$ cat src/rtl/triplet_drainer.sv
// triplet_drainer
//   Drains (row, col, val) byte triplets from CHANNEL_NUM groups of three FIFO
//   lanes and presents them one at a time on a valid/ready output. A channel is
//   served only when all three of its lanes hold data. Channels are granted
//   round-robin, with channel 0 first after reset.
//   Each triplet takes the states ARB -> READ -> CAPTURE -> OUT, so at most
//   one triplet is presented every 4 cycles.
//
// Parameters
//   CHANNEL_NUM  number of channels (3 lanes each)
//   CH_W         channel index width, ceil(log2(CHANNEL_NUM))
//
// Ports
//   clk         rising-edge clock
//   rst_n       asynchronous active-low reset
//   fifo_dout   lane read data, lane l = 3*channel + field at bits [l*8+7:l*8]
//   fifo_empty  per-lane empty flags
//   fifo_rd     per-lane read enables (asserted only in READ)
//   m_valid     triplet valid
//   m_ready     downstream accept
//   m_channel   source channel of the presented triplet
//   m_row/m_col/m_val  triplet fields 0/1/2
//   busy        high whenever the FSM is not in ARB
//
// Configuration
//   DRAIN_SKIP_ZERO_EN  when defined, triplets whose val byte is 0x00 are
//                       consumed from the FIFOs but never presented.

module triplet_drainer #(
    parameter int CHANNEL_NUM = 4,
    parameter int CH_W        = 2
) (
    input  logic                       clk,
    input  logic                       rst_n,
    input  logic [3*8*CHANNEL_NUM-1:0] fifo_dout,
    input  logic [3*CHANNEL_NUM-1:0]   fifo_empty,
    output logic [3*CHANNEL_NUM-1:0]   fifo_rd,
    output logic                       m_valid,
    input  logic                       m_ready,
    output logic [CH_W-1:0]            m_channel,
    output logic [7:0]                 m_row,
    output logic [7:0]                 m_col,
    output logic [7:0]                 m_val,
    output logic                       busy
);

    typedef enum logic [1:0] {
        ARB,
        READ,
        CAPTURE,
        OUT
    } state_e;

    state_e            state_q, state_d;
    logic [CH_W-1:0]   last_grant_q, last_grant_d;
    logic [CH_W-1:0]   channel_q, channel_d;
    logic [7:0]        row_q, row_d;
    logic [7:0]        col_q, col_d;
    logic [7:0]        val_q, val_d;

    logic [CHANNEL_NUM-1:0]   eligible;
    logic [2*CHANNEL_NUM-1:0] rotated;
    logic                     found;
    logic [CH_W-1:0]          rr_pick;
    logic [23:0]              granted_bytes;

    always_comb begin
        eligible = '0;
        for (int unsigned c = 0; c < CHANNEL_NUM; c++) begin
            eligible[c] = ~|fifo_empty[3*c +: 3];
        end
    end

    // Rotating the doubled eligibility vector puts channel last_grant+1 at
    // bit 0, so the first set bit is the round-robin winner.
    always_comb begin
        rotated = {eligible, eligible} >> (32'(last_grant_q) + 32'd1);
        found   = 1'b0;
        rr_pick = last_grant_q;
        for (int unsigned i = 0; i < CHANNEL_NUM; i++) begin
            if (!found && rotated[i]) begin
                found   = 1'b1;
                rr_pick = CH_W'((32'(last_grant_q) + 32'd1 + i) % CHANNEL_NUM);
            end
        end
    end

    // last_grant_q doubles as the current grant from READ through OUT.
    always_comb begin
        granted_bytes = '0;
        fifo_rd       = '0;
        for (int unsigned c = 0; c < CHANNEL_NUM; c++) begin
            if (CH_W'(c) == last_grant_q) begin
                granted_bytes   = fifo_dout[24*c +: 24];
                fifo_rd[3*c +: 3] = {3{state_q == READ}};
            end
        end
    end

    always_comb begin
        state_d      = state_q;
        last_grant_d = last_grant_q;
        channel_d    = channel_q;
        row_d        = row_q;
        col_d        = col_q;
        val_d        = val_q;
        unique case (state_q)
            ARB: begin
                if (found) begin
                    last_grant_d = rr_pick;
                    state_d      = READ;
                end
            end
            READ: begin
                state_d = CAPTURE;
            end
            CAPTURE: begin
`ifdef DRAIN_SKIP_ZERO_EN
                if (granted_bytes[23:16] == 8'h00) begin
                    state_d = ARB;
                end else begin
                    row_d     = granted_bytes[7:0];
                    col_d     = granted_bytes[15:8];
                    val_d     = granted_bytes[23:16];
                    channel_d = last_grant_q;
                    state_d   = OUT;
                end
`else
                row_d     = granted_bytes[7:0];
                col_d     = granted_bytes[15:8];
                val_d     = granted_bytes[23:16];
                channel_d = last_grant_q;
                state_d   = OUT;
`endif
            end
            OUT: begin
                if (m_ready) begin
                    state_d = ARB;
                end
            end
            default: state_d = ARB;
        endcase
    end

    always_ff @(posedge clk or negedge rst_n) begin
        if (!rst_n) begin
            state_q      <= ARB;
            last_grant_q <= CH_W'(CHANNEL_NUM - 1);
            channel_q    <= '0;
            row_q        <= '0;
            col_q        <= '0;
            val_q        <= '0;
        end else begin
            state_q      <= state_d;
            last_grant_q <= last_grant_d;
            channel_q    <= channel_d;
            row_q        <= row_d;
            col_q        <= col_d;
            val_q        <= val_d;
        end
    end

    assign m_valid   = (state_q == OUT);
    assign busy      = (state_q != ARB);
    assign m_channel = channel_q;
    assign m_row     = row_q;
    assign m_col     = col_q;
    assign m_val     = val_q;

endmodule

$ cat config.mk
export PLATFORM = ihp-sg13g2
export DESIGN_NAME = triplet_drainer
export DESIGN_NICKNAME = d
export VERILOG_FILES = /design/src/rtl/triplet_drainer.sv
export SDC_FILE = /design/constraint.sdc
export NUM_CORES = 1
export LEC_CHECK = 0
export ABC_AREA = 1
export BUFFER_PORTS_ARGS = -buffer_cell sg13g2_buf_4
export CAP_MARGIN = 15
export CELL_PAD_IN_SITES_DETAIL_PLACEMENT = 0
export CELL_PAD_IN_SITES_GLOBAL_PLACEMENT = 1
export CORE_ASPECT_RATIO = 1.75
export CORE_MARGIN = 25
export CORE_UTILIZATION = 31
export DETAILED_ROUTE_END_ITERATION = 8
export HOLD_SLACK_MARGIN = 0.1
export PLACE_DENSITY = 0.83
export SETUP_SLACK_MARGIN = 0.3
export SLEW_MARGIN = 10
export SYNTH_ARGS = -nofsm -noshare
export SYNTH_HDL_FRONTEND = slang
export SYNTH_SLANG_ARGS = --single-unit
$ cat constraint.sdc
create_clock -name clk -period 1.15 [get_ports clk]
set_input_delay 0.0575 -clock clk [delete_from_list [all_inputs] [get_ports clk]]
set_output_delay 0.0575 -clock clk [all_outputs]
set_load 0.1 [all_outputs]
==> results of run 1 <==
==> how the worst min path moves through the flow <==
stage	cells after the start	slack, ns	end	start
floorplan	0	0.15	m_channel[0]$_DFFE_PN0P_	rst_n
global placement	3	0.27	m_col[7]$_DFFE_PN0P_	fifo_dout[63]
detailed placement	1	0.28	m_row[1]$_DFFE_PN0P_	rst_n
CTS	3	0.10	m_val[6]$_DFFE_PN0P_	fifo_dout[46]
global route	3	0.11	m_row[1]$_DFFE_PN0P_	fifo_dout[25]
finish	4	0.11	m_col[6]$_DFFE_PN0P_	fifo_dout[14]
==> sequential cells by signal, summed over array words and instances (netlist names) <==
name	flops
m_val	8
m_col	8
m_row	8
m_channel	2
state_q	2
last_grant_q	2
==> through the flow <==
step / TNS, ns / hold slack (ns) / area [µm²] / setup WS (ns) / cells
finish: 0 / 0.1086 / 7907 / 0.03131 / 528
global route: -0.08743 / 0.1080 / 7907 / -0.02691 / 528
CTS: 0 / 0.1003 / 7366 / 0.06241 / 511
global placement: 0 / 0.2749 / 5830 / 0.1158 / 414
detailed placement: 0 / 0.2774 / 5830 / 0.08348 / 414
floorplan: -0.3904 / 0.1545 / 3743 / -0.08729 / 251
==> worst min-delay path, cell delays in order <==
cell and delay (ns):
buf_4 0.06, nor2b_1 0.06, a221oi_1 0.06, a22oi_1 0.06
==> logic make-up after synthesis <==
kind of cell	after synthesis
xor gates and xnor gates	1
AOI/OAI and AO/OA	81
buffers and inverters	57
and+or+nand+nor	82
DFF	30
==> layer usage <==
layer / vias to the layer above / share of wire / global-route usage
Metal1: 1454 / - / -
Metal2: 1450 / 0.60 / 0.2523
Metal3: 132 / 0.35 / 0.1048
Metal5: - / 0.000059 / 0
Metal4: 2 / 0.049 / 0.002207
==> where the power goes <==
group          internal [W]  switching, W  total, W
combinational       0.00253       0.00380   0.00632
clock              0.000340      0.000294  0.000635
sequential          0.00215      0.000215   0.00236
==> final cells by class <==
class,instances,area [µm²]
timing repair buffer,285,4367
clock inverter,2,10.89
multi-input combinational,164,1691
sequential,30,1477
clock buffer,14,166.9
fill,449,2936
inverter,33,194.1
==> Yosys cell counts <==
| cell type | count |
|---|---|
| dfrbpq_1 | 30 |
| nor2_1 | 7 |
| a221oi_1 | 22 |
| nand4_1 | 1 |
| nand3_1 | 19 |
| a21oi_1 | 27 |
| a22oi_1 | 26 |
| buf_1 | 20 |
| o21ai_1 | 4 |
| inv_1 | 32 |
| nor3_1 | 1 |
| nor2_2 | 4 |
| nand2_2 | 2 |
| buf_16 | 1 |
| buf_2 | 3 |
| xnor2_1 | 1 |
| nand2b_1 | 2 |
| inv_8 | 1 |
| and2_1 | 2 |
| nor2b_1 | 24 |
| a21o_1 | 2 |
| nand2_1 | 20 |
==> what timing repair did <==
action / CTS / global route
setup buffers: 18 / 10
resized for setup: 34 / 40
hold buffers: 63 / 7
setup endpoints to repair: 40 / 40
hold endpoints to repair: 27 / 5
pin swaps: 11 / 21
==> results.yml, run 1 <==
outcome:
  status: "finished, final reports clean"
layout:
  drive_above_1_share: 0.4091
  final_util: 0.7293
  n_antenna_cell: 0
  layout_commonest_cell: "buf_4"
  syn_to_final_growth_pct: 125.2
  final_cell_mix: "154 x buf_4, 70 x dlygate4sd3_1, 38 x buf_1"
  nNetsFinal: 634
place:
  port_buffers: 150
  place.gp.congestion: 0.5676
  dp_hpwl_um: 12030
detailed_routing:
  drt_iter0_markers: 239
  drt-metal2-wl_um: 10160
  ant_nets: 0
  wl_metal3_um: 5903
  first_pass_iters: 4
  drc_errors: 0
  viasPerCell: 5.754
  wire_per_inst_um: 32.01
  wl_metal4_um: 835
  vias: 3038
  drt_wl_total_um: 16900
cts:
  cts_sinks: 30
  h-tree-depth: 3
  clk_pin_slew_ns: 0.04
  clock-root-buffer: "buf_4"
  clockBufferDepth: 2
  cts_made_buffers: 9
  insertion_delay_ns: 0.23
  tritoncts: "done"
logic_synthesis:
  syn_nets: 362
  yosys-top-cells-area: "dfrbpq_1 42%, a221oi_1 9.1%, a22oi_1 8.0%, a21oi_1 7.0%, nor2b_1 6.2%"
  synth_area_um2: 3511
  synth_cell_types: 22
  synth_top_cell_by_area: "dfrbpq_1"
  syn_area_per_cell_um2: 13.99
  synthesis.instances: 251
  synth.mux.area_fraction: 0
  synth.top_cell.area_share: 0.4187
  synth_simple_gate_area_share: 0.2016
  ys_seq_elements: 30
  synth_compound_area_frac: 0.2587
  synth_comb_area_leader: "compound AO/OA/AOI/OAI gates"
  yosys_warnings: 1
  synth_xor_area_frac: 0.004136
  ys_seq_area_frac: 0.4187
setup_path:
  worstPathMaxFanout: 6
  crit_start: "last_grant_q[0]$_DFFE_PN1P_"
  cp_slowest_stage_delay_ns: 0.20
  critPathKind: "reg2reg"
  reg2reg_depth: 8
  cp_top_family: "simple AND/OR/NAND/NOR gates"
  arrival_ns: 1.22
  endpoint: "last_grant_q[0]$_DFFE_PN1P_"
  start_kind: "register"
  end_kind: "register"
  crit_slowest_cell: "dfrbpq_2"
  crit_cells: 8
  path_cells: "buf_8 > inv_8 > nand3_1 > nand3_1 > nand2_2 > nand3_1 > nand3_1 > xnor2_1"
  crit_required_ns: 1.25
  rr_startpoint: "last_grant_q[0]$_DFFE_PN1P_"
  r2r_end: "last_grant_q[0]$_DFFE_PN1P_"
  r2r_slack_ns: 0.03
  crit_top_cell: "nand3_1"
  cp_num_buf_inv: 2
floorplan:
  tap_cells: 0
  io_pins: 151
  die_y_um: 190.8
  start_util: 0.3238
  die_w_um: 130.4
  coreArea_um2: 10840
  die_area_um2: 24890
  rows: 36
job:
  max_cap_viol_count: 0
sta:
  setup_viol: 0
  drv_fanout: 0
  finClkSkew_ns: 0.007265
  final_hold_viol_count: 0
  period_minus_slack_ns: 1.119
  rsz0062_at_grt: "yes"
  worst_pin_slew_ns: 0.2462
  fin_crit_sh: 0.9728
  maxSlewHeadroom: 0.9018
  drv_slew: 0
  fmax_ghz: 0.8939
power:
  power_w: 0.009319
  ir_worst_vdd_mv: 9.015
  power_density_nw_per_um2: 1179
  power.leakage_nw: 291.7
global_route:
  grt_start_max_net_pins: 9
  grt_pass1_wl_um: 22690
  grt_usage: 0.08514
  antenna_found_initial: 0
  grt_pass1_vias: 2852
  overflow: 0
min_path:
  hold_path_class: "in2reg"
No activity file was read; power rests on OpenSTA's default activity.
==> run 2, diff against run 1 <==
==> constraint.sdc (replaced) <==
create_clock -name clk -period 1.1 [get_ports clk]
set_input_delay 0.055 -clock clk [delete_from_list [all_inputs] [get_ports clk]]
set_output_delay 0.055 -clock clk [all_outputs]
set_load 0.1 [all_outputs]
==> results.yml, run 2 (synthesis gave the netlist of run 1 again) <==
power:
  power_density_nw_per_um2: 1219
  ir_worst_vdd_mv: 13.59
  power.leakage_nw: 276.1
sta:
  drv_fanout: 0
  rsz0062_at_grt: "yes"
  worst_slack_ns: -0.01537
  period_minus_slack_ns: 1.115
  maxSlewHeadroom: 0.8939
  fin_crit_sh: 1.014
  final_hold_viol_count: 0
  fmax_ghz: 0.8966
  worst_pin_slew_ns: 0.2660
  setup_viol: 5
  drv_slew: 0
  finClkSkew_ns: 0.006157
layout:
  syn_to_final_growth_pct: 138.8
  stdcell_count: 551
  multi_input_comb_area_um2: 1736
  n_antenna_cell: 0
  nNetsFinal: 657
  final_util: 0.7733
  drive_above_1_share: 0.4392
  final_cell_mix: "151 x buf_4, 81 x dlygate4sd3_1, 38 x buf_1"
  regArea_um2: 1477
  nFillCells: 410
  layout_commonest_cell: "buf_4"
cts:
  clockBufferDepth: 2
  cts_made_buffers: 9
  insertion_delay_ns: 0.22
  h-tree-depth: 3
  tritoncts: "done"
  clk_pin_slew_ns: 0.04
  cts_sinks: 30
  clock-root-buffer: "buf_4"
outcome:
  violations: "negative setup slack"
  status: "finished, violations left"
detailed_routing:
  drt_wl_total_um: 17910
  drt_iter0_markers: 208
  vias: 3127
  wire_per_inst_um: 32.50
  ant_nets: 0
  drc_errors: 0
  viasPerCell: 5.675
  first_pass_iters: 4
place:
  place.gp.congestion: 0.5653
  port_buffers: 150
  dp.cells: 411
  dp_hpwl_um: 12290
min_path:
  hold_path_class: "in2reg"
floorplan:
  die_w_um: 130.4
  io_pins: 151
  rows: 36
  coreArea_um2: 10840
  tap_cells: 0
  die_y_um: 190.8
  start_util: 0.3238
  die_area_um2: 24890
global_route:
  grt_pass1_wl_um: 25060
  grt_start_max_net_pins: 9
  grt_pass1_vias: 3036
  antenna_found_initial: 0
  overflow: 0
  grt_usage: 0.09372
setup_path:
  crit_required_ns: 1.20
  crit_top_cell: "nand3_1"
  end_kind: "register"
  worstPathMaxFanout: 5
  arrival_ns: 1.21
  start_kind: "register"
  crit_slowest_cell: "dfrbpq_2"
  cp_slowest_stage_delay_ns: 0.22
  critPathKind: "reg2reg"
  cp_top_family: "simple AND/OR/NAND/NOR gates"
  cp_num_buf_inv: 3
  path_cells: "buf_8 > inv_8 > nand3_1 > nand3_1 > nand2_2 > buf_1 > nand2_2 > nand3_1 > xnor2_1"
job:
  max_cap_viol_count: 0
## run 2: where the power goes
part / internal (W) / switching, W
clock: 0.000355 / 0.000299
combinational: 0.00298 / 0.00408
sequential: 0.00225 / 0.000259
total: 0.00558 / 0.00464
## run 2: repair_timing
| item | 4_1_cts | 5_1_grt |
|---|---|---|
| setup buffers | 24 | 19 |
| hold endpoints to repair | 26 | 0 |
| resized for setup | 42 | 61 |
| pin swaps | 10 | 23 |
| setup endpoints to repair | 43 | 43 |
| hold buffers | 81 | 0 |
## run 2: final cells by class
type	count	share of cell area
Timing Repair Buffer	308	0.5715
Multi-Input combinational cell	164	0.2071
Sequential cell	30	0.1762
Inverter	33	0.02402
Clock buffer	14	0.01991
Clock inverter	2	0.001298
## run 2: worst paths after layout
path	start	endpoint	slack, ns	depth (start not counted)
worst max-delay path	last_grant_q[0]$_DFFE_PN1P_	last_grant_q[0]$_DFFE_PN1P_	-0.02	9
worst min-delay path	fifo_dout[11]	m_col[3]$_DFFE_PN0P_	0.11	4
worst max register to register	last_grant_q[0]$_DFFE_PN1P_	last_grant_q[0]$_DFFE_PN1P_	-0.02	9
worst min register to register	m_channel[0]$_DFFE_PN0P_	m_channel[0]$_DFFE_PN0P_	0.30	2
max in group asynchronous	rst_n	m_col[4]$_DFFE_PN0P_	0.34	3
min in group asynchronous	rst_n	m_col[0]$_DFFE_PN0P_	0.43	2
## run 2: metal layers
metal | wire length (µm) | GRT usage
Metal5 | 12 | 0
Metal4 | 1198 | 0.008277
Metal3 | 6085 | 0.1128
Metal2 | 10610 | 0.2753
## run 2: worst register-to-register path: stages, from the launching register on
cell and delay [ns]:
dfrbpq_2 0.22, buf_8 0.09, inv_8 0.03, nand3_1 0.14
nand3_1 0.08, nand2_2 0.08, buf_1 0.09, nand2_2 0.05
nand3_1 0.10, xnor2_1 0.11
## run 2: metrics by stage
step	area, µm²	TNS [ns]	hold slack [ns]	power, W	setup WS (ns)
global placement	5819	-0.008818	0.2607	0.007667	-0.008818
CTS	7738	0	0.1016	0.009126	0.01818
floorplan	3774	-0.8653	0.1520	0.006392	-0.1348
detailed placement	5819	0	0.2632	0.007712	0.007705
global route	8384	-0.9205	0.1199	0.01065	-0.07511
finish	8384	-0.03181	0.1138	0.01022	-0.01537
==> run 3, diff against run 2 <==
--- a/config.mk
+++ b/config.mk
@@ -12,12 +12,13 @@
 export CELL_PAD_IN_SITES_GLOBAL_PLACEMENT = 1
 export CORE_ASPECT_RATIO = 1.75
 export CORE_MARGIN = 25
-export CORE_UTILIZATION = 31
+export CORE_UTILIZATION = 28
 export DETAILED_ROUTE_END_ITERATION = 8
 export HOLD_SLACK_MARGIN = 0.1
-export PLACE_DENSITY = 0.83
+export PLACE_DENSITY = 0.79
 export SETUP_SLACK_MARGIN = 0.3
 export SLEW_MARGIN = 10
 export SYNTH_ARGS = -nofsm -noshare
 export SYNTH_HDL_FRONTEND = slang
 export SYNTH_SLANG_ARGS = --single-unit
+export TNS_END_PERCENT = 50
==> constraint.sdc (replaced) <==
create_clock -name clk -period 0.9 [get_ports clk]
set_input_delay 0.045 -clock clk [delete_from_list [all_inputs] [get_ports clk]]
set_output_delay 0.045 -clock clk [all_outputs]
set_load 0.1 [all_outputs]
==> results.yml, run 3 (synthesis gave the netlist of run 1 again) <==
outcome:
  status: "finished, violations left"
  violations: "negative setup slack"
floorplan:
  die_y_um: 198.1
  start_util: 0.2910
  tap_cells: 0
  coreArea_um2: 12070
  die_w_um: 134.6
  io_pins: 151
  rows: 38
  die_area_um2: 26680
power:
  power.leakage_nw: 377.2
  power_w: 0.01267
  power_density_nw_per_um2: 1699
  seq_power_share: 0.242
  swShare: 0.4342
  p_sw_w: 0.005500
  ir_worst_vdd_mv: 9.654
  p_int_w: 0.007168
  combPwrFrac: 0.662
  clkPwrFrac: 0.095
cts:
  h-tree-depth: 3
  clk_pin_slew_ns: 0.03
  cts_sinks: 30
  tritoncts: "done"
  insertion_delay_ns: 0.17
  clock-root-buffer: "buf_8"
  clockBufferDepth: 2
  cts_made_buffers: 9
global_route:
  overflow: 0
  grt_pass1_vias: 2648
  antenna_found_initial: 0
  grt_start_max_net_pins: 9
  grt_pass1_wl_um: 21320
  grt_usage: 0.07639
job:
  max_cap_viol_count: 0
sta:
  period_minus_slack_ns: 1.055
  drv_slew: 0
  setup_viol: 38
  fmax_ghz: 0.9480
  drv_fanout: 0
  final_hold_viol_count: 0
  rsz0062_at_grt: "yes"
  fin_crit_sh: 1.172
  maxSlewHeadroom: 0.9114
  worst_pin_slew_ns: 0.2221
  finClkSkew_ns: 0.003247
  worst_slack_ns: -0.1549
setup_path:
  worstPathMaxFanout: 8
  arrival_ns: 1.01
  end_kind: "output port"
  crit_required_ns: 0.85
  critPathKind: "reg2out"
  start_kind: "register"
  r2r_slack_ns: -0.14
layout:
  drive_above_1_share: 0.4680
  nFillCells: 643
  final_cell_mix: "121 x buf_4, 58 x buf_8, 40 x buf_1"
  syn_to_final_growth_pct: 112.4
  final_util: 0.6179
  nNetsFinal: 591
  n_antenna_cell: 0
  layout_commonest_cell: "buf_4"
detailed_routing:
  viasPerCell: 5.363
  ant_nets: 0
  wire_per_inst_um: 30.67
  vias: 2601
  drt_wl_total_um: 14880
  drc_errors: 0
  first_pass_iters: 4
  drt_iter0_markers: 140
place:
  dp_hpwl_um: 12220
  place.gp.congestion: 0.6057
  port_buffers: 150
min_path:
  hold_path_class: "in2reg"
## run 3: worst max-delay path, stage by stage (launching register included)
cell,delay (ns)
dfrbpq_2,0.18
buf_8,0.09
buf_1,0.07
nor2_2,0.08
buf_8,0.09
nor2b_2,0.17
buf_8,0.15
## run 3: area by class of cell
type                    instances  area, µm²  area share
inverters                      33      201.4     0.02701
clock inverters                 2      10.89    0.001460
clock buffers                  14      248.6     0.03334
flip-flops and latches         30       1477      0.1981
repair buffers                242       3821      0.5125
multi-input cells             164       1696      0.2275
## run 3: metal layers
metal	wire, µm	GRT usage
Metal5	0	0
Metal4	315	0
Metal3	5368	0.09472
Metal2	9192	0.2250
## run 3: repair_timing
action                                  in CTS  in global routing
setup buffers                               13                  6
hold endpoints to repair                    19                  1
gates resized for setup                     48                 36
endpoints found under the setup margin      45                 64
pin swaps                                   13                 14
hold buffers                                18                  1
## run 3: final timing paths
| kind | startpoint | end | cells past startpoint |
|---|---|---|---|
| worst max register to register | last_grant_q[1]$_DFFE_PN1P_ | state_q[0]$_DFFE_PN0P_ | 7 |
| max in group asynchronous | rst_n | m_val[4]$_DFFE_PN0P_ | 2 |
| min in group asynchronous | rst_n | m_col[1]$_DFFE_PN0P_ | 2 |
| worst min register to register | m_channel[0]$_DFFE_PN0P_ | m_channel[0]$_DFFE_PN0P_ | 2 |
| worst min-delay path | fifo_dout[20] | m_val[4]$_DFFE_PN0P_ | 3 |
| worst max-delay path | last_grant_q[0]$_DFFE_PN1P_ | fifo_rd[11] | 6 |
## run 3: power groups by stage
stage	logic [W]	registers [W]	clock network, W
final	0.00839	0.00307	0.00121
after CTS	0.00770	0.00300	0.00123
after detailed placement	0.00677	0.00300	0
after floorplan	0.00298	0.00484	0
after global placement	0.00673	0.00298	0
after global routing	0.00887	0.00312	0.00129
## run 3: per-stage QoR
step                cell area [µm²]  instances  setup slack (ns)  hold WS, ns  TNS [ns]
floorplan                      3778        251           -0.3248       0.1420    -2.702
global placement               6051        431          -0.08659       0.2552    -1.071
detailed placement             6051        431           -0.1087       0.2574    -1.316
CTS                            7096        478           -0.1155       0.1014    -2.646
global route                   7455        485           -0.2382       0.1010    -6.205
finish                         7455        485           -0.1549       0.1062    -3.625
